`src/rtl/wiz_pkg.sv`:
```
// Shared definitions for the CPLD-side W5300 bus blocks: FSM encoding, default timing, request record.
// Latency: n/a (types and constants only).
// Backpressure: n/a.
package wiz_pkg;

  // Bus-cycle phases; the encoding is shared with the other CPLD bus blocks.
  typedef enum logic [2:0] {
    ST_IDLE    = 3'd0,
    ST_SETUP   = 3'd1,
    ST_STROBE  = 3'd2,
    ST_HOLD    = 3'd3,
    ST_RECOVER = 3'd4
  } wiz_state_t;

  // Default W5300 timing in fclk cycles.
  localparam int DEF_SETUP_CYC    = 1;
  localparam int DEF_STROBE_CYC   = 3;
  localparam int DEF_HOLD_CYC     = 1;
  localparam int DEF_RECOVERY_CYC = 2;
  localparam int DEF_CNT_W        = 3;

  // One decoded access: direction, W5300 address and write data.
  typedef struct packed {
    logic       wr;
    logic [9:0] addr;
    logic [7:0] wdata;
  } wiz_req_t;

endpackage

```
`src/rtl/wiz_bus_cycle_if.sv`:
```
// Request/response and W5300 pin bundle for the bus-cycle engine.
// Latency: n/a (wiring only).
// Backpressure: n/a; the engine exports busy/zwait_n/ovr for the requester.
interface wiz_bus_cycle_if;

  logic       req;
  logic       req_wr;
  logic [9:0] req_addr;
  logic [7:0] req_wdata;
  logic       busy;
  logic       done;
  logic [7:0] rd_data;
  logic       ovr;
  logic       ovr_clr;
  logic       zwait_n;
  logic [9:0] w5300_addr;
  logic       w5300_cs_n;
  logic       w5300_rd_n;
  logic       w5300_wr_n;
  logic [7:0] w5300_dout;
  logic       w5300_doe;
  logic [7:0] w5300_din;

  // Requester side (address mapper plus the W5300 data input).
  modport master (
    output req, req_wr, req_addr, req_wdata, ovr_clr, w5300_din,
    input  busy, done, rd_data, ovr, zwait_n,
    input  w5300_addr, w5300_cs_n, w5300_rd_n, w5300_wr_n, w5300_dout, w5300_doe
  );

  // Bus-cycle engine side.
  modport slave (
    input  req, req_wr, req_addr, req_wdata, ovr_clr, w5300_din,
    output busy, done, rd_data, ovr, zwait_n,
    output w5300_addr, w5300_cs_n, w5300_rd_n, w5300_wr_n, w5300_dout, w5300_doe
  );

endinterface

```
`src/rtl/wiz_cyc_timer.sv`:
```
// Loadable down-counter timing each bus-cycle phase; tc flags the last cycle of a phase.
// Latency: load takes effect on the next edge; tc is combinational from the count.
// Backpressure: none; it stops at zero and holds there until reloaded.
module wiz_cyc_timer #(
  parameter int CNT_W = 3
) (
  input  logic             fclk,
  input  logic             rst,
  input  logic             load,
  input  logic [CNT_W-1:0] load_val,
  output logic [CNT_W-1:0] cnt,
  output logic             tc
);

  logic [CNT_W-1:0] cnt_q, cnt_d;

  // Reload on phase entry, otherwise count down and park at zero.
  always_comb begin
    cnt_d = cnt_q;
    if (load) begin
      cnt_d = load_val;
    end else if (cnt_q != '0) begin
      cnt_d = cnt_q - CNT_W'(1);
    end
  end

  // Count register.
  always_ff @(posedge fclk) begin
    if (rst) begin
      cnt_q <= '0;
    end else begin
      cnt_q <= cnt_d;
    end
  end

  assign cnt = cnt_q;
  assign tc  = (cnt_q == '0);

endmodule

```
`src/rtl/wiz_bus_cycle.sv`:
```
// Runs W5300 nCS/nRD/nWR bus cycles for Z80 window accesses with programmable phase timing.
// Latency: req edge to done = 1+SETUP_CYC+STROBE_CYC cycles; pins lag the FSM state by one register.
// Backpressure: zwait_n stalls the Z80; one pending slot, further reqs while full are dropped into ovr.
module wiz_bus_cycle
  import wiz_pkg::*;
#(
  parameter int SETUP_CYC    = DEF_SETUP_CYC,
  parameter int STROBE_CYC   = DEF_STROBE_CYC,
  parameter int HOLD_CYC     = DEF_HOLD_CYC,
  parameter int RECOVERY_CYC = DEF_RECOVERY_CYC,
  parameter int CNT_W        = DEF_CNT_W
) (
  input  logic            fclk,
  input  logic            rst,
  wiz_bus_cycle_if.slave  bus
);

  wiz_state_t       state_q, state_d;
  wiz_req_t         act_q, act_d;
  wiz_req_t         pend_q, pend_d;
  logic             pend_vld_q, pend_vld_d;
  logic             ovr_q, ovr_d;
  logic             busy_q, busy_d;
  logic             done_q, done_d;
  logic [7:0]       rd_data_q, rd_data_d;
  logic             zwait_n_q, zwait_n_d;
  logic [9:0]       addr_q, addr_d;
  logic             cs_n_q, cs_n_d;
  logic             rd_n_q, rd_n_d;
  logic             wr_n_q, wr_n_d;
  logic [7:0]       dout_q, dout_d;
  logic             doe_q, doe_d;

  logic             tmr_load;
  logic [CNT_W-1:0] tmr_load_val;
  logic [CNT_W-1:0] tmr_cnt;
  logic             tmr_tc;
  logic             consume;
  wiz_req_t         new_req;
  logic             in_cyc;
  logic             hold_first;

  wiz_cyc_timer #(.CNT_W(CNT_W)) u_timer (
    .fclk     (fclk),
    .rst      (rst),
    .load     (tmr_load),
    .load_val (tmr_load_val),
    .cnt      (tmr_cnt),
    .tc       (tmr_tc)
  );

  // Phase sequencing, pending-slot bookkeeping and sticky overflow.
  always_comb begin
    state_d      = state_q;
    act_d        = act_q;
    pend_d       = pend_q;
    pend_vld_d   = pend_vld_q;
    ovr_d        = ovr_q;
    tmr_load     = 1'b0;
    tmr_load_val = '0;
    consume      = 1'b0;
    new_req      = '{wr: bus.req_wr, addr: bus.req_addr, wdata: bus.req_wdata};

    case (state_q)
      ST_IDLE: begin
        // A slot filled while RECOVER ended is served before any new req.
        if (pend_vld_q) begin
          act_d        = pend_q;
          consume      = 1'b1;
          state_d      = ST_SETUP;
          tmr_load     = 1'b1;
          tmr_load_val = CNT_W'(SETUP_CYC - 1);
        end else if (bus.req) begin
          act_d        = new_req;
          state_d      = ST_SETUP;
          tmr_load     = 1'b1;
          tmr_load_val = CNT_W'(SETUP_CYC - 1);
        end
      end
      ST_SETUP: begin
        if (tmr_tc) begin
          state_d      = ST_STROBE;
          tmr_load     = 1'b1;
          tmr_load_val = CNT_W'(STROBE_CYC - 1);
        end
      end
      ST_STROBE: begin
        if (tmr_tc) begin
          state_d      = ST_HOLD;
          tmr_load     = 1'b1;
          tmr_load_val = CNT_W'(HOLD_CYC - 1);
        end
      end
      ST_HOLD: begin
        if (tmr_tc) begin
          state_d      = ST_RECOVER;
          tmr_load     = 1'b1;
          tmr_load_val = CNT_W'(RECOVERY_CYC - 1);
        end
      end
      ST_RECOVER: begin
        if (tmr_tc) begin
          if (pend_vld_q) begin
            act_d        = pend_q;
            consume      = 1'b1;
            state_d      = ST_SETUP;
            tmr_load     = 1'b1;
            tmr_load_val = CNT_W'(SETUP_CYC - 1);
          end else begin
            state_d = ST_IDLE;
          end
        end
      end
      default: state_d = ST_IDLE;
    endcase

    if (consume) begin
      pend_vld_d = 1'b0;
    end

    // Clear first so that a same-cycle drop wins.
    if (bus.ovr_clr) begin
      ovr_d = 1'b0;
    end

    // Any req that does not start a cycle directly goes to the slot or is dropped.
    if (bus.req && !(state_q == ST_IDLE && !pend_vld_q)) begin
      if (!pend_vld_q || consume) begin
        pend_vld_d = 1'b1;
        pend_d     = new_req;
      end else begin
        ovr_d = 1'b1;
      end
    end
  end

  // Pin and status values for the next cycle, decoded from the current phase.
  always_comb begin
    in_cyc     = (state_q == ST_SETUP) || (state_q == ST_STROBE) || (state_q == ST_HOLD);
    hold_first = (state_q == ST_HOLD) && (tmr_cnt == CNT_W'(HOLD_CYC - 1));

    busy_d    = (state_q != ST_IDLE) || pend_vld_q;
    done_d    = hold_first;
    zwait_n_d = !((state_q == ST_SETUP) || (state_q == ST_STROBE));
    cs_n_d    = !in_cyc;
    rd_n_d    = !((state_q == ST_STROBE) && !act_q.wr);
    wr_n_d    = !((state_q == ST_STROBE) && act_q.wr);
    doe_d     = in_cyc && act_q.wr;

    // The edge that ends the last strobe cycle is the one that sees the first HOLD phase.
    rd_data_d = rd_data_q;
    if (hold_first && !act_q.wr) begin
      rd_data_d = bus.w5300_din;
    end

    // Address and write data change only at SETUP so they stay stable through HOLD.
    addr_d = addr_q;
    dout_d = dout_q;
    if (state_q == ST_SETUP) begin
      addr_d = act_q.addr;
      if (act_q.wr) begin
        dout_d = act_q.wdata;
      end
    end
  end

  // All state and registered outputs; reset drops strobes at once, no partial cycle.
  always_ff @(posedge fclk) begin
    if (rst) begin
      state_q    <= ST_IDLE;
      act_q      <= '0;
      pend_q     <= '0;
      pend_vld_q <= 1'b0;
      ovr_q      <= 1'b0;
      busy_q     <= 1'b0;
      done_q     <= 1'b0;
      rd_data_q  <= 8'h00;
      zwait_n_q  <= 1'b1;
      addr_q     <= 10'h000;
      cs_n_q     <= 1'b1;
      rd_n_q     <= 1'b1;
      wr_n_q     <= 1'b1;
      dout_q     <= 8'h00;
      doe_q      <= 1'b0;
    end else begin
      state_q    <= state_d;
      act_q      <= act_d;
      pend_q     <= pend_d;
      pend_vld_q <= pend_vld_d;
      ovr_q      <= ovr_d;
      busy_q     <= busy_d;
      done_q     <= done_d;
      rd_data_q  <= rd_data_d;
      zwait_n_q  <= zwait_n_d;
      addr_q     <= addr_d;
      cs_n_q     <= cs_n_d;
      rd_n_q     <= rd_n_d;
      wr_n_q     <= wr_n_d;
      dout_q     <= dout_d;
      doe_q      <= doe_d;
    end
  end

  assign bus.busy       = busy_q;
  assign bus.done       = done_q;
  assign bus.rd_data    = rd_data_q;
  assign bus.ovr        = ovr_q;
  assign bus.zwait_n    = zwait_n_q;
  assign bus.w5300_addr = addr_q;
  assign bus.w5300_cs_n = cs_n_q;
  assign bus.w5300_rd_n = rd_n_q;
  assign bus.w5300_wr_n = wr_n_q;
  assign bus.w5300_dout = dout_q;
  assign bus.w5300_doe  = doe_q;

endmodule

```
`src/flat_wrapper.sv`:
```
// flat-port wrapper written by rule: the top's interface ports become plain ports
module wiz_bus_cycle_flat import wiz_pkg::*;
#(
  parameter int SETUP_CYC    = DEF_SETUP_CYC,
  parameter int STROBE_CYC   = DEF_STROBE_CYC,
  parameter int HOLD_CYC     = DEF_HOLD_CYC,
  parameter int RECOVERY_CYC = DEF_RECOVERY_CYC,
  parameter int CNT_W        = DEF_CNT_W
)
  (fclk, rst, bus_req, bus_req_wr, bus_req_addr, bus_req_wdata, bus_ovr_clr, bus_w5300_din, bus_busy, bus_done, bus_rd_data, bus_ovr, bus_zwait_n, bus_w5300_addr, bus_w5300_cs_n, bus_w5300_rd_n, bus_w5300_wr_n, bus_w5300_dout, bus_w5300_doe);
  wiz_bus_cycle_if bus_i ();
  input  logic fclk;
  input  logic rst;
  input wire logic [$bits(bus_i.req)-1:0] bus_req;
  input wire logic [$bits(bus_i.req_wr)-1:0] bus_req_wr;
  input wire logic [$bits(bus_i.req_addr)-1:0] bus_req_addr;
  input wire logic [$bits(bus_i.req_wdata)-1:0] bus_req_wdata;
  input wire logic [$bits(bus_i.ovr_clr)-1:0] bus_ovr_clr;
  input wire logic [$bits(bus_i.w5300_din)-1:0] bus_w5300_din;
  output wire logic [$bits(bus_i.busy)-1:0] bus_busy;
  output wire logic [$bits(bus_i.done)-1:0] bus_done;
  output wire logic [$bits(bus_i.rd_data)-1:0] bus_rd_data;
  output wire logic [$bits(bus_i.ovr)-1:0] bus_ovr;
  output wire logic [$bits(bus_i.zwait_n)-1:0] bus_zwait_n;
  output wire logic [$bits(bus_i.w5300_addr)-1:0] bus_w5300_addr;
  output wire logic [$bits(bus_i.w5300_cs_n)-1:0] bus_w5300_cs_n;
  output wire logic [$bits(bus_i.w5300_rd_n)-1:0] bus_w5300_rd_n;
  output wire logic [$bits(bus_i.w5300_wr_n)-1:0] bus_w5300_wr_n;
  output wire logic [$bits(bus_i.w5300_dout)-1:0] bus_w5300_dout;
  output wire logic [$bits(bus_i.w5300_doe)-1:0] bus_w5300_doe;
  assign bus_i.req = bus_req;
  assign bus_i.req_wr = bus_req_wr;
  assign bus_i.req_addr = bus_req_addr;
  assign bus_i.req_wdata = bus_req_wdata;
  assign bus_i.ovr_clr = bus_ovr_clr;
  assign bus_i.w5300_din = bus_w5300_din;
  assign bus_busy = bus_i.busy;
  assign bus_done = bus_i.done;
  assign bus_rd_data = bus_i.rd_data;
  assign bus_ovr = bus_i.ovr;
  assign bus_zwait_n = bus_i.zwait_n;
  assign bus_w5300_addr = bus_i.w5300_addr;
  assign bus_w5300_cs_n = bus_i.w5300_cs_n;
  assign bus_w5300_rd_n = bus_i.w5300_rd_n;
  assign bus_w5300_wr_n = bus_i.w5300_wr_n;
  assign bus_w5300_dout = bus_i.w5300_dout;
  assign bus_w5300_doe = bus_i.w5300_doe;
  wiz_bus_cycle #(.SETUP_CYC(SETUP_CYC), .STROBE_CYC(STROBE_CYC), .HOLD_CYC(HOLD_CYC), .RECOVERY_CYC(RECOVERY_CYC), .CNT_W(CNT_W)) u_core (.fclk(fclk), .rst(rst), .bus(bus_i));
endmodule
```
`config.mk`:
```
export PLATFORM = ihp-sg13g2
export DESIGN_NAME = wiz_bus_cycle_flat
export DESIGN_NICKNAME = d
export VERILOG_FILES = /design/src/rtl/wiz_pkg.sv /design/src/rtl/wiz_bus_cycle_if.sv /design/src/rtl/wiz_cyc_timer.sv /design/src/rtl/wiz_bus_cycle.sv /design/src/flat_wrapper.sv
export SDC_FILE = /design/constraint.sdc
export NUM_CORES = 1
export LEC_CHECK = 0
export ABC_AREA = 1
export BUFFER_PORTS_ARGS = -buffer_cell sg13g2_buf_1
export CAP_MARGIN = 20
export CORE_MARGIN = 20
export CORE_UTILIZATION = 40
export DETAILED_ROUTE_END_ITERATION = 6
export PLACE_DENSITY_LB_ADDON = 0.25
export SLEW_MARGIN = 20
export SYNTH_ARGS = -nofsm -noshare
export SYNTH_HDL_FRONTEND = slang
export SYNTH_SLANG_ARGS = --single-unit
```
`constraint.sdc`:
```
create_clock -name fclk -period 0.9 [get_ports fclk]
set_input_delay 0.135 -clock fclk [delete_from_list [all_inputs] [get_ports fclk]]
set_output_delay 0.135 -clock fclk [all_outputs]
set_load 0.01 [all_outputs]
```
After elaboration in Yosys (flattened, before gate mapping):

Cells that the tools add are included.

* $add $sub $neg: 1
* multipliers: 0
* div/mod/pow operators: 0
* order comparisons: 0
* equal/unequal tests: 10
* shift operators: 0
* muxes and demuxes: 31
* bitwise logic cells: 0
* reduce and logical (&&, ||, !) cells: 29

Operator list (number)
* $mux W19: 4
* $pmux W19 S2: 1
* $mux W3: 8
* $pmux W3 S5: 1
* $mux W1: 13
* $ne A2 B1 Y1 const B: 5
* $logic_and A1 B1 Y1: 7
* $logic_not A1 Y1: 7
* $eq A3 B2 Y1 const B: 2
* $logic_not A3 Y1: 2
* $pmux W3 S2: 1
* $reduce_bool A3 Y1: 2
* $reduce_and A5 Y1: 1
* $logic_or A1 B1 Y1: 4
* $reduce_and A2 Y1: 2
* $reduce_and A4 Y1: 1
* $reduce_bool A2 Y1: 2
* $eq A3 B1 Y1 const B: 1
* $eq A3 B3 Y1 const B: 1
* $ne A3 B2 Y1 const B: 1
* $pmux W1 S3: 1
* $reduce_or A3 Y1: 1
* $sub A3 B1 Y3 const B: 1
* $mux W2: 1
* $pmux W1 S2: 1

* register bits: 79
* bits in latches: 0
* memory bits (writable): 0
* ROM bits: 0
* output and inout port bits: 34
* memories: 0

Logic depth before layout (Yosys ltp):

Gate-level depths: netlist of the first run.

* word-level depth: 6
* mapped depth: 9
* gate-level depth less buffers: 8

Modules after synthesis:

From an unflattened synthesis of the first run, not the netlist that was laid out.

* cells, all modules: 467
* area, all modules: 7096.1 um^2

By module, submodules not included
* wiz_bus_cycle: times used 1, cells an instance 446, area an instance 6787.6 um^2, sequential area each 3723.1 um^2
* wiz_cyc_timer: times used 1, cells an instance 21, area an instance 308.4 um^2, sequential area each 147.0 um^2

Worst setup path before layout of the first run:

Ideal clock, no wire load.

* kind: register to register
* start point: register u_core.state_q[1]
* end point: register u_core.pend_q[17] (netlist name)
* setup time: 121 ps
* arrival: 869 ps
* path slack: -90 ps
* cell stages (with the launch flop): 10
* path buffers: 1
* period minus slack after synthesis: 990 ps
* cell sequence: dfrbpq_1 nor2_2 nand2_2 nor2b_1 nand2_1 nand2_2 nand2_2 buf_8 nand2b_2 nor2b_1

* cells in the longest elaborated chain, start to end: 5
* elaborated cells on any way between the ends: 8
* those cells by class: 1 x eq/ne; 1 x mux; 6 x reduce/logical

RTL lines
* from (decl): line wiz_bus_cycle.sv:18 `wiz_state_t state_q, state_d;`
* from (signal assigned): line wiz_bus_cycle.sv:186 `state_q <= state_d;`
* branches (longest 4 deep; another with $eq A3 B3 Y1)
* $reduce_and A2 Y1 (no source line) (*)
* to (signal assigned): line wiz_bus_cycle.sv:188 `pend_q <= pend_d;`
* to (decl): line wiz_bus_cycle.sv:20 `wiz_req_t pend_q, pend_d;`

Mark *: on every way between the ends.
A chain may end at the register's enable or synchronous reset.

Worst setup path in the final report of the first run:

* start point: register u_core.state_q[1]
* end point: register u_core.act_q[10] (netlist name)

* cells in the longest elaborated chain, start to end: 3
* elaborated cells on any way between the ends: 8
* those cells by class: 4 x eq/ne; 1 x mux; 3 x reduce/logical

RTL lines
* $eq A3 B3 Y1 / $logic_not A3 Y1 (equally long branches): line wiz_bus_cycle.sv:64 `case (state_q)`
* $ne A2 B1 Y1 (no source line) (tied with other cells)
* $reduce_and A4 Y1 (no source line)
* to (signal assigned): line wiz_bus_cycle.sv:187 `act_q <= act_d;`
* to (decl): line wiz_bus_cycle.sv:19 `wiz_req_t act_q, act_d;`

Parallel ways exist; a longest one is shown, timed or not.

==> metrics.md, run 1 <==
| Metric | Value |
|---|---|
| Share of layout cells above drive strength 1 | `20.60%` |
| H-Tree Depth | `4` |
| Logic pwr share | `between 30% and 40%` |
| Vias/cell | `approximately 4.8` |
| MaxCap Viol Count | `0` |
| Reg2Reg Depth | `9` |
| Syn_area_per_cell | `15.54 um^2` |
| Metal4 Usage GRT | `0%` |
| Worst-path cell chain | `nor2_2, buf_1, nand3_1, nor2_1, nor2_2, inv_4, buf_8, nand2_1, a21oi_1` |
| Register area share after synthesis | `55.97%` |
| Hold worst-path end | `u_core.bus.ovr` |
| Hold Path Depth | `4` |
| Worst-Margin Slew | `241.2 ps` |
| Failing checks | `max-fanout violations, negative setup slack` |
| Dpl hpwl | `10070 um` |
| Buffers on Ports | `64` |
| Metal2 wire length | `roughly 7500 um` |
| Routed wl Metal3 | `between 5000 and 6000 um` |
| Max-fanout violation count | `1` |
| Final slew viol count | `0` |
| Top cell by count, worst path | `nor2_2` |
| Skew-Pair Late Insertion Delay | `340 ps` |
| Area Growth Syn to Fin | `41.14%` |
| Critical path startpoint category | `register` |
| Relative slew slack | `90.38%` |
| Data required, critical path | `1100 ps` |
| Initial antenna violation count | `0` |
| GRT Metal2 Usage | `16.65%` |
| HP Class | `in2reg` |
| FF-to-FF End | `u_core.act_q[10]` |
| Fin util | `57.95%` |
| Die area | `29410 um^2` |
| Final Instance Area | `9760 um^2` |
| Pleak | `492.1 nW` |
| Largest net degree at the start of global routing | `17` |
| Final hold violations | `0` |
| Overall Global Routing Usage | `6.545%` |
| Pwr dens | `1371 nW/um^2` |
| Synth Instances | `roughly 450` |
| Final-report setup violation count | `68` |
| Reg power frac | `48.2%` |
| Period minus WS final | `1087 ps` |
| Worst Path Max Fanout | `8` |
| Status | `finished, violations left` |
| First drt pass iteration count | `4` |
| Die Wd | `171.5 um` |
| Routability cong. | `0.4942` |
| First-pass GRT wire length | `21970 um` |
| Routed Antenna Nets | `0` |
| Vias | `3395` |
| Metal3 usage in global routing | `between 10% and 20%` |
| TritonCTS Buffers | `17` |
| Element type at the critical path end | `register` |
| Slowest-stage cell, CP | `dfrbpq_2` |
| Final nets | `~720` |
| Tcrit/Tclk final | `120.7%` |
| Layer with the highest usage | `Metal2` |
| Row count | `34` |
| Clock sink total | `just under 80` |
| Final Skew | `around 3.4 ps` |
| Unrepaired setup endpoints after global routing | `yes` |
| Setup ws final | `-186.5 ps` |
| Core area | `~17000 um^2` |
| Synthesized flop and latch total | `79` |
| Grt total ovfl | `0` |
| DRC viols | `0` |
| VDD IR max | `0.03331 V` |
| Reg area | `3879 um^2` |
| Vias in the first global route | `3704` |
| FF-to-FF setup slack | `-190 ps` |
| Yosys warns | `1` |
| Drt total wl | `13410 um` |
| Post-Place Worst Slack | `-164.1 ps` |
| Crit path DAT | `1290 ps` |
| IO Pins | `65` |
| Switching part of the total | `25.26%` |
| Worst hold start | `bus_req` |
| Non-filler cells in the finished layout | `704` |
| Pwr Total | `13.38 mW` |
| Mapped Area | `6915 um^2` |
| Die height | `171.5 um` |
| Yosys cell types | `24` |
| Root Driver | `buf_4` |
| CTS max path bufs | `2` |
| Reg2Reg Launch Point | `u_core.state_q[1]` |
| Initial DRC Count | `181` |
| Wire length on Metal4 | `roughly 94 um` |
| Post-DP Area | `~8600 um^2` |
| Placed insts | `650` |
| Cell internal pwr | `9.997 mW` |
| CTS tree | `built` |
| Crit Path Category | `reg2reg` |
| Filler cell count in the final layout | `960` |
| Initial Utilization | `41.06%` |
| CP peak stage delay | `200 ps` |
| Multi-input logic area | `2740 um^2` |
| Reg clk slew, reported paths | `30 ps` |
| Diode count | `0` |
| P_sw | `approximately 3.4 mW` |
| Max Fclk | `0.9204 GHz` |
| Clock share of power | `18.2%` |
| Routed WL per cell | `19.05 um` |
| Tap cell count | `0` |
-- worst max path at each step --
| stage | cells after the start | to | from |
|---|---|---|---|
| 2_1_floorplan | 8 | u_core.bus.rd_data[0] | u_core.u_timer.cnt[1] |
| 3_3_place_gp | 10 | u_core.act_q[9] | bus_req |
| 3_5_place_dp | 9 | u_core.pend_q[9] | u_core.state_q[1] |
| 4_1_cts | 9 | u_core.pend_q[13] | u_core.state_q[0] |
| 5_1_grt | 9 | u_core.act_q[3] | u_core.state_q[1] |
| 6_report | 9 | u_core.act_q[10] | u_core.state_q[1] |
-- cells in the final DEF (no fill, tap or decap), drive strengths merged, types with 9 or more instances in the layout --
master and instances:
nor3 10, tiehi 79, a21oi 46, nor2b 20, o21ai 39, dfrbpq 79, nor2 27, dlygate4sd3 9
inv 53, buf 195, nand3 28, nand2b 21, nand2 94
-- cells by family after synthesis --
group | after synthesis | synth area share, %
and+or+nand+nor | 203 | 25.03
AOI/OAI and AO/OA | 85 | 11.15
DFF | 79 | 55.97
buffers and inverters | 76 | 7.531
xor gates and xnor gates | 1 | 0.2099
other | 1 | 0.1050
-- layer usage --
metal   part of all wire, %  vias up
Metal3                   43       28
Metal1                    -     1908
Metal5                    0        -
Metal2                   56     1459
Metal4                 0.70        0
-- registers in the layout, summed over array words and instances, names as in the netlist --
register,cells
u_core.act_q,19
u_core.pend_q,19
u_core.bus.w5300_addr,10
u_core.bus.rd_data,8
u_core.bus.w5300_dout,8
u_core.state_q,3
u_core.u_timer.cnt,3
u_core.bus.busy,1
u_core.bus.done,1
u_core.bus.ovr,1
u_core.bus.w5300_cs_n,1
u_core.bus.w5300_doe,1
u_core.bus.w5300_rd_n,1
u_core.bus.w5300_wr_n,1
u_core.bus.zwait_n,1
u_core.pend_vld_q,1
-- through the flow --
stage	setup TNS, ps	hold WS, ps
after global routing	-13920	53.25
after detailed placement	-7715	280.0
after global placement	-6260	275.9
after CTS	-8040	43.78
final	-8818	50.99
after floorplan	-1974	244.9
-- cell usage after synthesis --
cell type | number | area, um^2
nand2_1 | 89 | 645.9
dfrbpq_1 | 79 | 3870
inv_1 | 49 | 266.7
a21oi_1 | 46 | 417.3
o21ai_1 | 39 | 353.8
nand3_1 | 28 | 254.0
nor2_1 | 23 | 166.9
nor2b_1 | 20 | 181.4
buf_1 | 17 | 123.4
nand2b_1 | 11 | 99.79
nand2b_2 | 10 | 145.2
nor3_1 | 8 | 72.58
nand2_2 | 5 | 54.43
buf_2 | 4 | 36.29
nor2_2 | 4 | 43.55
inv_4 | 3 | 32.66
buf_8 | 2 | 47.17
nor3_2 | 2 | 32.66
and3_1 | 1 | 12.70
buf_4 | 1 | 14.52
nand4_1 | 1 | 10.89
nor4_1 | 1 | 10.89
tiehi | 1 | 7.258
xnor2_1 | 1 | 14.52
-- repair_timing --
item / CTS / global route
setup buffers: 22 / 9
endpoints found under the hold margin: 9 / 0
resized for setup: 58 / 19
pin swaps: 25 / 17
hold buffers: 9 / 0
endpoints found under the setup margin: 69 / 71
-- cell type report --
class	instances	area share, %
flip-flops and latches	79	39.75
multi-input cells	289	28.07
repair buffers	175	18.13
tie cells	79	5.875
clock buffers	29	4.908
inverters	52	3.216
clock inverters	1	0.05577
-- power by group through the flow --
stage	registers, mW	logic [mW]	clock network [mW]
finish	6.45	4.49	2.44
global route	6.52	4.94	2.65
CTS	6.45	4.33	2.49
detailed placement	6.49	3.69	0
global placement	6.47	3.61	0
floorplan	6.48	2.26	0
-- critical path: cells and delay by family (launching register included) --
family	cells	cell delay, ps
flops	1	200
simple gates	5	430
buf+inv	3	240
compound gates	1	70
Power figures use the tool's default switching activity.
==> inputs of run 2 (changes only) <==
--- a/config.mk
+++ b/config.mk
@@ -5,11 +5,11 @@
 export SDC_FILE = /design/constraint.sdc
 export NUM_CORES = 1
 export LEC_CHECK = 0
-export ABC_AREA = 1
 export BUFFER_PORTS_ARGS = -buffer_cell sg13g2_buf_1
 export CAP_MARGIN = 20
 export CORE_MARGIN = 20
 export CORE_UTILIZATION = 40
+export CTS_CLUSTER_SIZE = 5
 export DETAILED_ROUTE_END_ITERATION = 6
 export PLACE_DENSITY_LB_ADDON = 0.25
 export SLEW_MARGIN = 20
==> run 2 against run 1 <==
Design area increased by 0.11%. Synthesized cell count decreased by 19%. Clock skew increased by 8.7 ps. The run still ends with max-fanout violations, negative setup slack unresolved. Highest routed layer unchanged. Total power increased by 3.9%. Synthesized area decreased by 2.9%. Cell count decreased by 15%. Largest cell class unchanged. Critical path type unchanged. Sequential cell count unchanged. Routed wire length decreased by 3.5%. Clock power increased by 2%. Combinational power increased by 13%. Die area decreased by 2.2%. Setup slack got worse by 24 ps.
==> metrics.md, run 2 <==
| Metric | Value |
|---|---|
| Status | `finished, violations left (unchanged)` |
| Failing checks | `max-fanout violations, negative setup slack (unchanged)` |
| First-pass GRT wire length | `20540 um (was 21970 um)` |
| Max-fanout violation count | `1 (unchanged)` |
| Reg clk slew, reported paths | `30 ps (about the same)` |
| Largest net degree at the start of global routing | `17 (unchanged)` |
| Overall Global Routing Usage | `6.325% (was 6.545%)` |
| Vias/cell | `4.948 (was 4.822)` |
| Post-synth top area share | `57.62% (was 55.97%)` |
| Initial DRC Count | `110 (was 181)` |
| Vias | `2964 (was 3395)` |
| IO Pins | `65 (unchanged)` |
| CTS max path bufs | `2 (unchanged)` |
| Cell taking the most area after synthesis | `dfrbpq_1 (unchanged)` |
| Routed Antenna Nets | `0 (unchanged)` |
| Critical path startpoint category | `register (unchanged)` |
| Crit Path Category | `reg2reg (unchanged)` |
| Initial Utilization | `41.70% (was 41.06%)` |
| Element type at the critical path end | `register (unchanged)` |
| Final Instance Area | `9771 um^2 (was 9760 um^2)` |
| Worst-Margin Slew | `220.0 ps (was 241.2 ps)` |
| Pwr dens | `1422 nW/um^2 (was 1371 nW/um^2)` |
| Final slew viol count | `0 (unchanged)` |
| Grt total ovfl | `0 (unchanged)` |
| Area Growth Syn to Fin | `45.46% (was 41.14%)` |
| First drt pass iteration count | `4 (unchanged)` |
| Final-report setup violation count | `68 (unchanged)` |
| CP peak stage delay | `190 ps (was 200 ps)` |
| Skew-Pair Late Insertion Delay | `340 ps (about the same)` |
| MaxCap Viol Count | `0 (unchanged)` |
| Setup ws final | `-210.8 ps (was -186.5 ps)` |
| Dpl hpwl | `9417 um (was 10070 um)` |
| Top post-synthesis cells by count | `dfrbpq_1, nand2_1, nor2_1 (was nand2_1, dfrbpq_1, inv_1)` |
| Syn_area_per_cell | `18.66 um^2 (was 15.54 um^2)` |
| Pleak | `461.9 nW (was 492.1 nW)` |
| Initial antenna violation count | `0 (unchanged)` |
| CP startpoint | `u_core.u_timer.cnt[2] (was u_core.state_q[1])` |
| Die area | `28760 um^2 (was 29410 um^2)` |
| TritonCTS Buffers | `17 (unchanged)` |
| FF-to-FF End | `u_core.pend_q[10] (was u_core.act_q[10])` |
| Most common cell after layout, fill and taps aside | `buf_1 (unchanged)` |
| Tcrit/Tclk final | `123.4% (was 120.7%)` |
| Post-DP Area | `8277 um^2 (was 8629 um^2)` |
| Synth Instances | `360 (was 445)` |
| Reg2Reg Depth | `7 (was 9)` |
| Area contributors post-synth | `dfrbpq_1, mux2_1, nand2_1 (was dfrbpq_1, nand2_1, a21oi_1)` |
| Unrepaired setup endpoints after global routing | `yes (unchanged)` |
| Non-filler cells in the finished layout | `599 (was 704)` |
| H-Tree Depth | `4 (unchanged)` |
| Worst-path cell chain | `or3_1, a21oi_2, o21ai_1, buf_2, buf_8, mux2_1, nor2b_2 (was nor2_2, buf_1, nand3_1, nor2_1, nor2_2, inv_4, buf_8, nand2_1, a21oi_1)` |
| Yosys warns | `1 (unchanged)` |
| Most frequent cells in the layout | `buf_1, tiehi, dfrbpq_1 (unchanged)` |
| Clock sink total | `79 (unchanged)` |
| Die height | `169.6 um (was 171.5 um)` |
| VDD IR max | `0.01785 V (was 0.03331 V)` |
| Synth Flop Type | `dfrbpq_1 (unchanged)` |
| Crit path capture | `u_core.pend_q[10] (was u_core.act_q[10])` |
| Tap cell count | `0 (unchanged)` |
| Routed WL per cell | `21.60 um (was 19.05 um)` |
| Mapped Area | `6717 um^2 (was 6915 um^2)` |
| Share of layout cells above drive strength 1 | `29.72% (was 20.60%)` |
| Period minus WS final | `1111 ps (was 1087 ps)` |
| Slowest-stage cell, CP | `dfrbpq_2 (unchanged)` |
| HP Class | `in2reg (unchanged)` |
| Synthesized flop and latch total | `79 (unchanged)` |
| Worst Path Max Fanout | `8 (unchanged)` |
| Final hold violations | `0 (unchanged)` |
| DRC viols | `0 (unchanged)` |
| Drt total wl | `12940 um (was 13410 um)` |
| WHS | `64.98 ps (was 50.99 ps)` |
| Register area share after synthesis | `57.62% (was 55.97%)` |
| Pwr Total | `13.89 mW (was 13.38 mW)` |
| Routability cong. | `0.5010 (was 0.4942)` |
| Most common cell in the netlist | `dfrbpq_1 (was nand2_1)` |
| Reg2Reg Launch Point | `u_core.u_timer.cnt[2] (was u_core.state_q[1])` |
| Worst hold start | `rst (was bus_req)` |
| Relative slew slack | `91.22% (was 90.38%)` |
| Setup_tns | `-8966 ps (was -8818 ps)` |
| CTS tree | `built (unchanged)` |
| Diode count | `0 (unchanged)` |
| Vias in the first global route | `3196 (was 3704)` |
| Max Fclk | `0.9003 GHz (was 0.9204 GHz)` |
| Yosys cell types | `31 (was 24)` |
| Final nets | `618 (was 724)` |
| Buffers on Ports | `64 (unchanged)` |
| Core area | `16110 um^2 (was 16840 um^2)` |
| Final Skew | `12.02 ps (was 3.360 ps)` |
| Placed insts | `545 (was 650)` |
| FF-to-FF setup slack | `-210 ps (was -190 ps)` |
| Data required, critical path | `1120 ps (was 1100 ps)` |
| Row count | `33 (was 34)` |
| Die Wd | `169.6 um (was 171.5 um)` |
| Root Driver | `buf_4 (unchanged)` |
| Crit path DAT | `1330 ps (was 1290 ps)` |
run 2: cell types whose count changed after synthesis, sizes merged, moves of 13 or more:
cell    delta
inv       -48
nand2     -45
mux2      +39
o21ai     -27
nand3     -25
nor2      +23
nand2b    -18
a21oi     -14
nor3      +13
run 2: worst min path at each step:
stage                          endpoint  slack (ps)  cells after the start
3_3_place_gp   u_core.bus.w5300_addr[1]         280                      2
4_1_cts                u_core.pend_q[1]          50                      3
6_report              u_core.state_q[0]          60                      2
2_1_floorplan     u_core.bus.rd_data[0]         240                      2
5_1_grt                u_core.pend_q[3]          40                      3
3_5_place_dp   u_core.bus.w5300_dout[7]         280                      2
run 2: critical path, delay by kind of cell, from the launching register on:
kind	cells	cell delay, ps
and+or+nand+nor	2	290
buffers and inverters	2	220
AOI/OAI and AO/OA	2	150
muxes	1	140
DFF	1	190
run 2: layout make-up:
type	count	area [um^2]
fill	832	6336
sequential	79	3883
multi-input combinational	251	3006
timing repair buffer	155	1794
tie	79	573.4
clock buffer	30	486.3
inverter	4	21.77
clock inverter	1	5.443
run 2: timing repair:
item | in CTS | in global routing
gates resized for setup | 93 | 37
hold buffers | 8 | 0
cloned | 0 | 0
endpoints found under the hold margin | 8 | 0
pin swaps | 54 | 46
endpoints found under the setup margin | 69 | 71
setup buffers | 16 | 5
run 2: where the power goes:
group,total (mW),internal (mW),switching (mW)
clock network,2.48,1.50,0.971
registers,6.36,5.98,0.370
logic,5.06,2.93,2.13
run 2: cells by family (layout without fill, tap and decap cells):
family	count (synthesis)	in the layout	synth area share [%]
AOI/OAI and AO/OA	48	48	6.698
xor gates and xnor gates	2	2	0.4322
buffers and inverters	29	190	4.754
DFF	79	79	57.62
muxes	39	39	10.54
other	1	79	0.1081
and+or+nand+nor	162	162	19.85
run 2: through the flow:
stage	util, %	setup slack, ps
4_1_cts	59.24	-220.1
6_report	60.66	-210.8
3_3_place_gp	51.39	-192.1
2_1_floorplan	-	-209.6
5_1_grt	60.66	-290.1
3_5_place_dp	51.39	-243.8
run 2: per-layer routing:
metal	up-vias	wire length, um	GRT usage [%]
Metal1	1652	-	-
Metal2	1271	7599	17.29
Metal3	41	5145	8.979
Metal4	0	194	0.06398
Metal5	-	0	0
==> inputs of run 3 (changes only) <==
--- a/config.mk
+++ b/config.mk
@@ -7,11 +7,11 @@
 export LEC_CHECK = 0
 export BUFFER_PORTS_ARGS = -buffer_cell sg13g2_buf_1
 export CAP_MARGIN = 20
+export CORE_ASPECT_RATIO = 1.4
 export CORE_MARGIN = 20
 export CORE_UTILIZATION = 40
 export CTS_CLUSTER_SIZE = 5
 export DETAILED_ROUTE_END_ITERATION = 6
-export PLACE_DENSITY_LB_ADDON = 0.25
 export SLEW_MARGIN = 20
 export SYNTH_ARGS = -nofsm -noshare
 export SYNTH_HDL_FRONTEND = slang
==> run 3 against run 2 <==
The run still ends with max-fanout violations, negative setup slack unresolved. Hold slack lost 36 ps. Core utilization grew 2.0 points. Total power grew 12%. Critical endpoint is now u_core.bus.rd_data[4]. Largest cell class unchanged.
==> metrics.md, run 3 (same netlist as run 2, synthesis figures left out) <==
| Metric | Value |
|---|---|
| Vias | `2955 (was 2964)` |
| Critical path startpoint category | `register (unchanged)` |
| Filler cell count in the final layout | `798 (was 832)` |
| CTS tree | `built (unchanged)` |
| Final-report setup violation count | `71 (was 68)` |
| Worst Path Max Fanout | `4 (was 8)` |
| Vias/cell | `4.958 (was 4.948)` |
| Failing checks | `max-fanout violations, negative setup slack (unchanged)` |
| Fin util | `62.67% (was 60.66%)` |
| Routed Antenna Nets | `0 (unchanged)` |
| Setup_tns | `-10350 ps (was -8966 ps)` |
| MaxCap Viol Count | `0 (unchanged)` |
| Relative slew slack | `89.97% (was 91.22%)` |
| Most common cell after layout, fill and taps aside | `buf_1 (unchanged)` |
| Grt total ovfl | `0 (unchanged)` |
| Crit Path Category | `reg2reg (unchanged)` |
| Pwr dens | `1542 nW/um^2 (was 1422 nW/um^2)` |
| Status | `finished, violations left (unchanged)` |
| First drt pass iteration count | `4 (unchanged)` |
| Dpl hpwl | `9111 um (was 9417 um)` |
| Reg clk slew, reported paths | `30 ps (about the same)` |
| WHS | `29.02 ps (was 64.98 ps)` |
| Non-filler cells in the finished layout | `596 (was 599)` |
| VDD IR max | `0.03841 V (was 0.01785 V)` |
| Tap cell count | `0 (unchanged)` |
| Drt total wl | `12720 um (was 12940 um)` |
| Final slew viol count | `0 (unchanged)` |
| P_sw | `3.666 mW (was 3.476 mW)` |
| Skew-Pair Late Insertion Delay | `290 ps (was 340 ps)` |
| Clock sink total | `79 (unchanged)` |
| Largest net degree at the start of global routing | `17 (unchanged)` |
| Wire length on Metal4 | `161 um (was 194 um)` |
| CTS max path bufs | `2 (unchanged)` |
| Vias in the first global route | `3253 (was 3196)` |
| Max-fanout violation count | `1 (unchanged)` |
| DR top layer | `Metal4 (unchanged)` |
| Worst-Margin Slew | `251.4 ps (was 220.0 ps)` |
| Die height | `193.3 um (was 169.6 um)` |
| Logic pwr share | `33.5% (was 36.4%)` |
| Row count | `39 (was 33)` |
| Die Wd | `149.5 um (was 169.6 um)` |
| Root Driver | `buf_8 (was buf_4)` |
| Tcrit/Tclk final | `124.1% (was 123.4%)` |
| Routed WL per cell | `21.34 um (was 21.60 um)` |
| DRC viols | `0 (unchanged)` |
| Cell internal pwr | `11.86 mW (was 10.42 mW)` |
| Metal2 wire length | `7729 um (was 7599 um)` |
| Clock share of power | `25.6% (was 17.8%)` |
| Final Skew | `7.175 ps (was 12.02 ps)` |
| Overall Global Routing Usage | `6.214% (was 6.325%)` |
| Die area | `28910 um^2 (was 28760 um^2)` |
| Most frequent cells in the layout | `buf_1, tiehi, dfrbpq_1 (unchanged)` |
| Buffers on Ports | `64 (unchanged)` |
| TritonCTS Buffers | `17 (unchanged)` |
| Routability cong. | `0.4869 (was 0.5010)` |
| Final nets | `615 (was 618)` |
| Post-Place Worst Slack | `-225.7 ps (was -243.8 ps)` |
| Pleak | `453.8 nW (was 461.9 nW)` |
| Final hold violations | `0 (unchanged)` |
| H-Tree Depth | `4 (unchanged)` |
| IO Pins | `65 (unchanged)` |
| Initial DRC Count | `216 (was 110)` |
| Switching part of the total | `23.61% (was 25.02%)` |
| Area Growth Syn to Fin | `49.87% (was 45.46%)` |
| Diode count | `0 (unchanged)` |
| First-pass GRT wire length | `19930 um (was 20540 um)` |
| Routed wl Metal3 | `4826 um (was 5145 um)` |
| Initial antenna violation count | `0 (unchanged)` |
| Element type at the critical path end | `register (unchanged)` |
| Max Fclk | `0.8951 GHz (was 0.9003 GHz)` |
| Placed insts | `536 (was 545)` |
| Share of layout cells above drive strength 1 | `29.36% (was 29.72%)` |
| Initial Utilization | `41.82% (was 41.70%)` |
| Period minus WS final | `1117 ps (was 1111 ps)` |
| HP Class | `in2reg (unchanged)` |
| Setup ws final | `-217.2 ps (was -210.8 ps)` |
| Data required, critical path | `1070 ps (was 1120 ps)` |
| Unrepaired setup endpoints after global routing | `yes (unchanged)` |
| Crit path DAT | `1280 ps (was 1330 ps)` |
| Core area | `16060 um^2 (was 16110 um^2)` |
| Reg power frac | `40.9% (was 45.7%)` |
==> run 3: changes by cell type in the layout (fill, tap and decap cells not counted), sizes merged <==
cell,before,now
buf,177,176
dlygate4sd3,8,6
==> run 3: metrics by stage <==
step / power, mW / area [um^2]
global route: 16.22 / 10070
CTS: 15.31 / 9925
global placement: 10.11 / 8239
floorplan: 8.933 / 7374
detailed placement: 10.20 / 8239
finish: 15.53 / 10070
==> run 3: cell type report <==
type,instances,area (um^2),area share (%)
clock inverter,1,5.443,0.05407
inverter,4,21.77,0.2163
tie,79,573.4,5.696
multi-input combinational,251,2974,29.54
sequential,79,3881,38.55
clock buffer,30,843.7,8.381
timing repair buffer,152,1767,17.56
==> run 3: critical path, cell delays in order (launching register included) <==
cell and delay [ps]:
dfrbpq_2 180, buf_2 80, nor3_2 130, buf_2 120, nand3_1 80, buf_2 120, nor2_2 80, buf_2 110
nand2_2 50, a21oi_2 60
==> run 3: power by group through the flow <==
stage | Combinational [mW] | Sequential, mW | Clock, mW
after floorplan | 2.64 | 6.30 | 0
after CTS | 4.92 | 6.35 | 4.04
final | 5.20 | 6.35 | 3.98
after global routing | 5.61 | 6.42 | 4.19
after detailed placement | 3.86 | 6.34 | 0
after global placement | 3.79 | 6.32 | 0
==> run 3: final timing paths <==
kind | end | slack (ps) | cells past startpoint | from
max | u_core.bus.rd_data[4] | -220 | 9 | u_core.u_timer.cnt[1]
min | u_core.bus.rd_data[4] | 30 | 3 | bus_w5300_din[4]
max reg2reg | u_core.bus.rd_data[4] | -220 | 9 | u_core.u_timer.cnt[1]
min reg2reg | u_core.bus.w5300_addr[6] | 300 | 2 | u_core.act_q[14]
==> run 3: timing repair <==
action	4_1_cts	5_1_grt
pin swaps	65	15
hold endpoints to repair	4	2
endpoints found under the setup margin	69	72
gates resized for setup	115	18
setup buffers	23	6
hold buffers	4	2
==> run 3: routing by layer <==
layer   GRT usage (%)  vias to the layer above
Metal1              -                     1653
Metal2          16.74                     1268
Metal3          9.021                       34
Metal4              0                        0
Metal5              0                        -
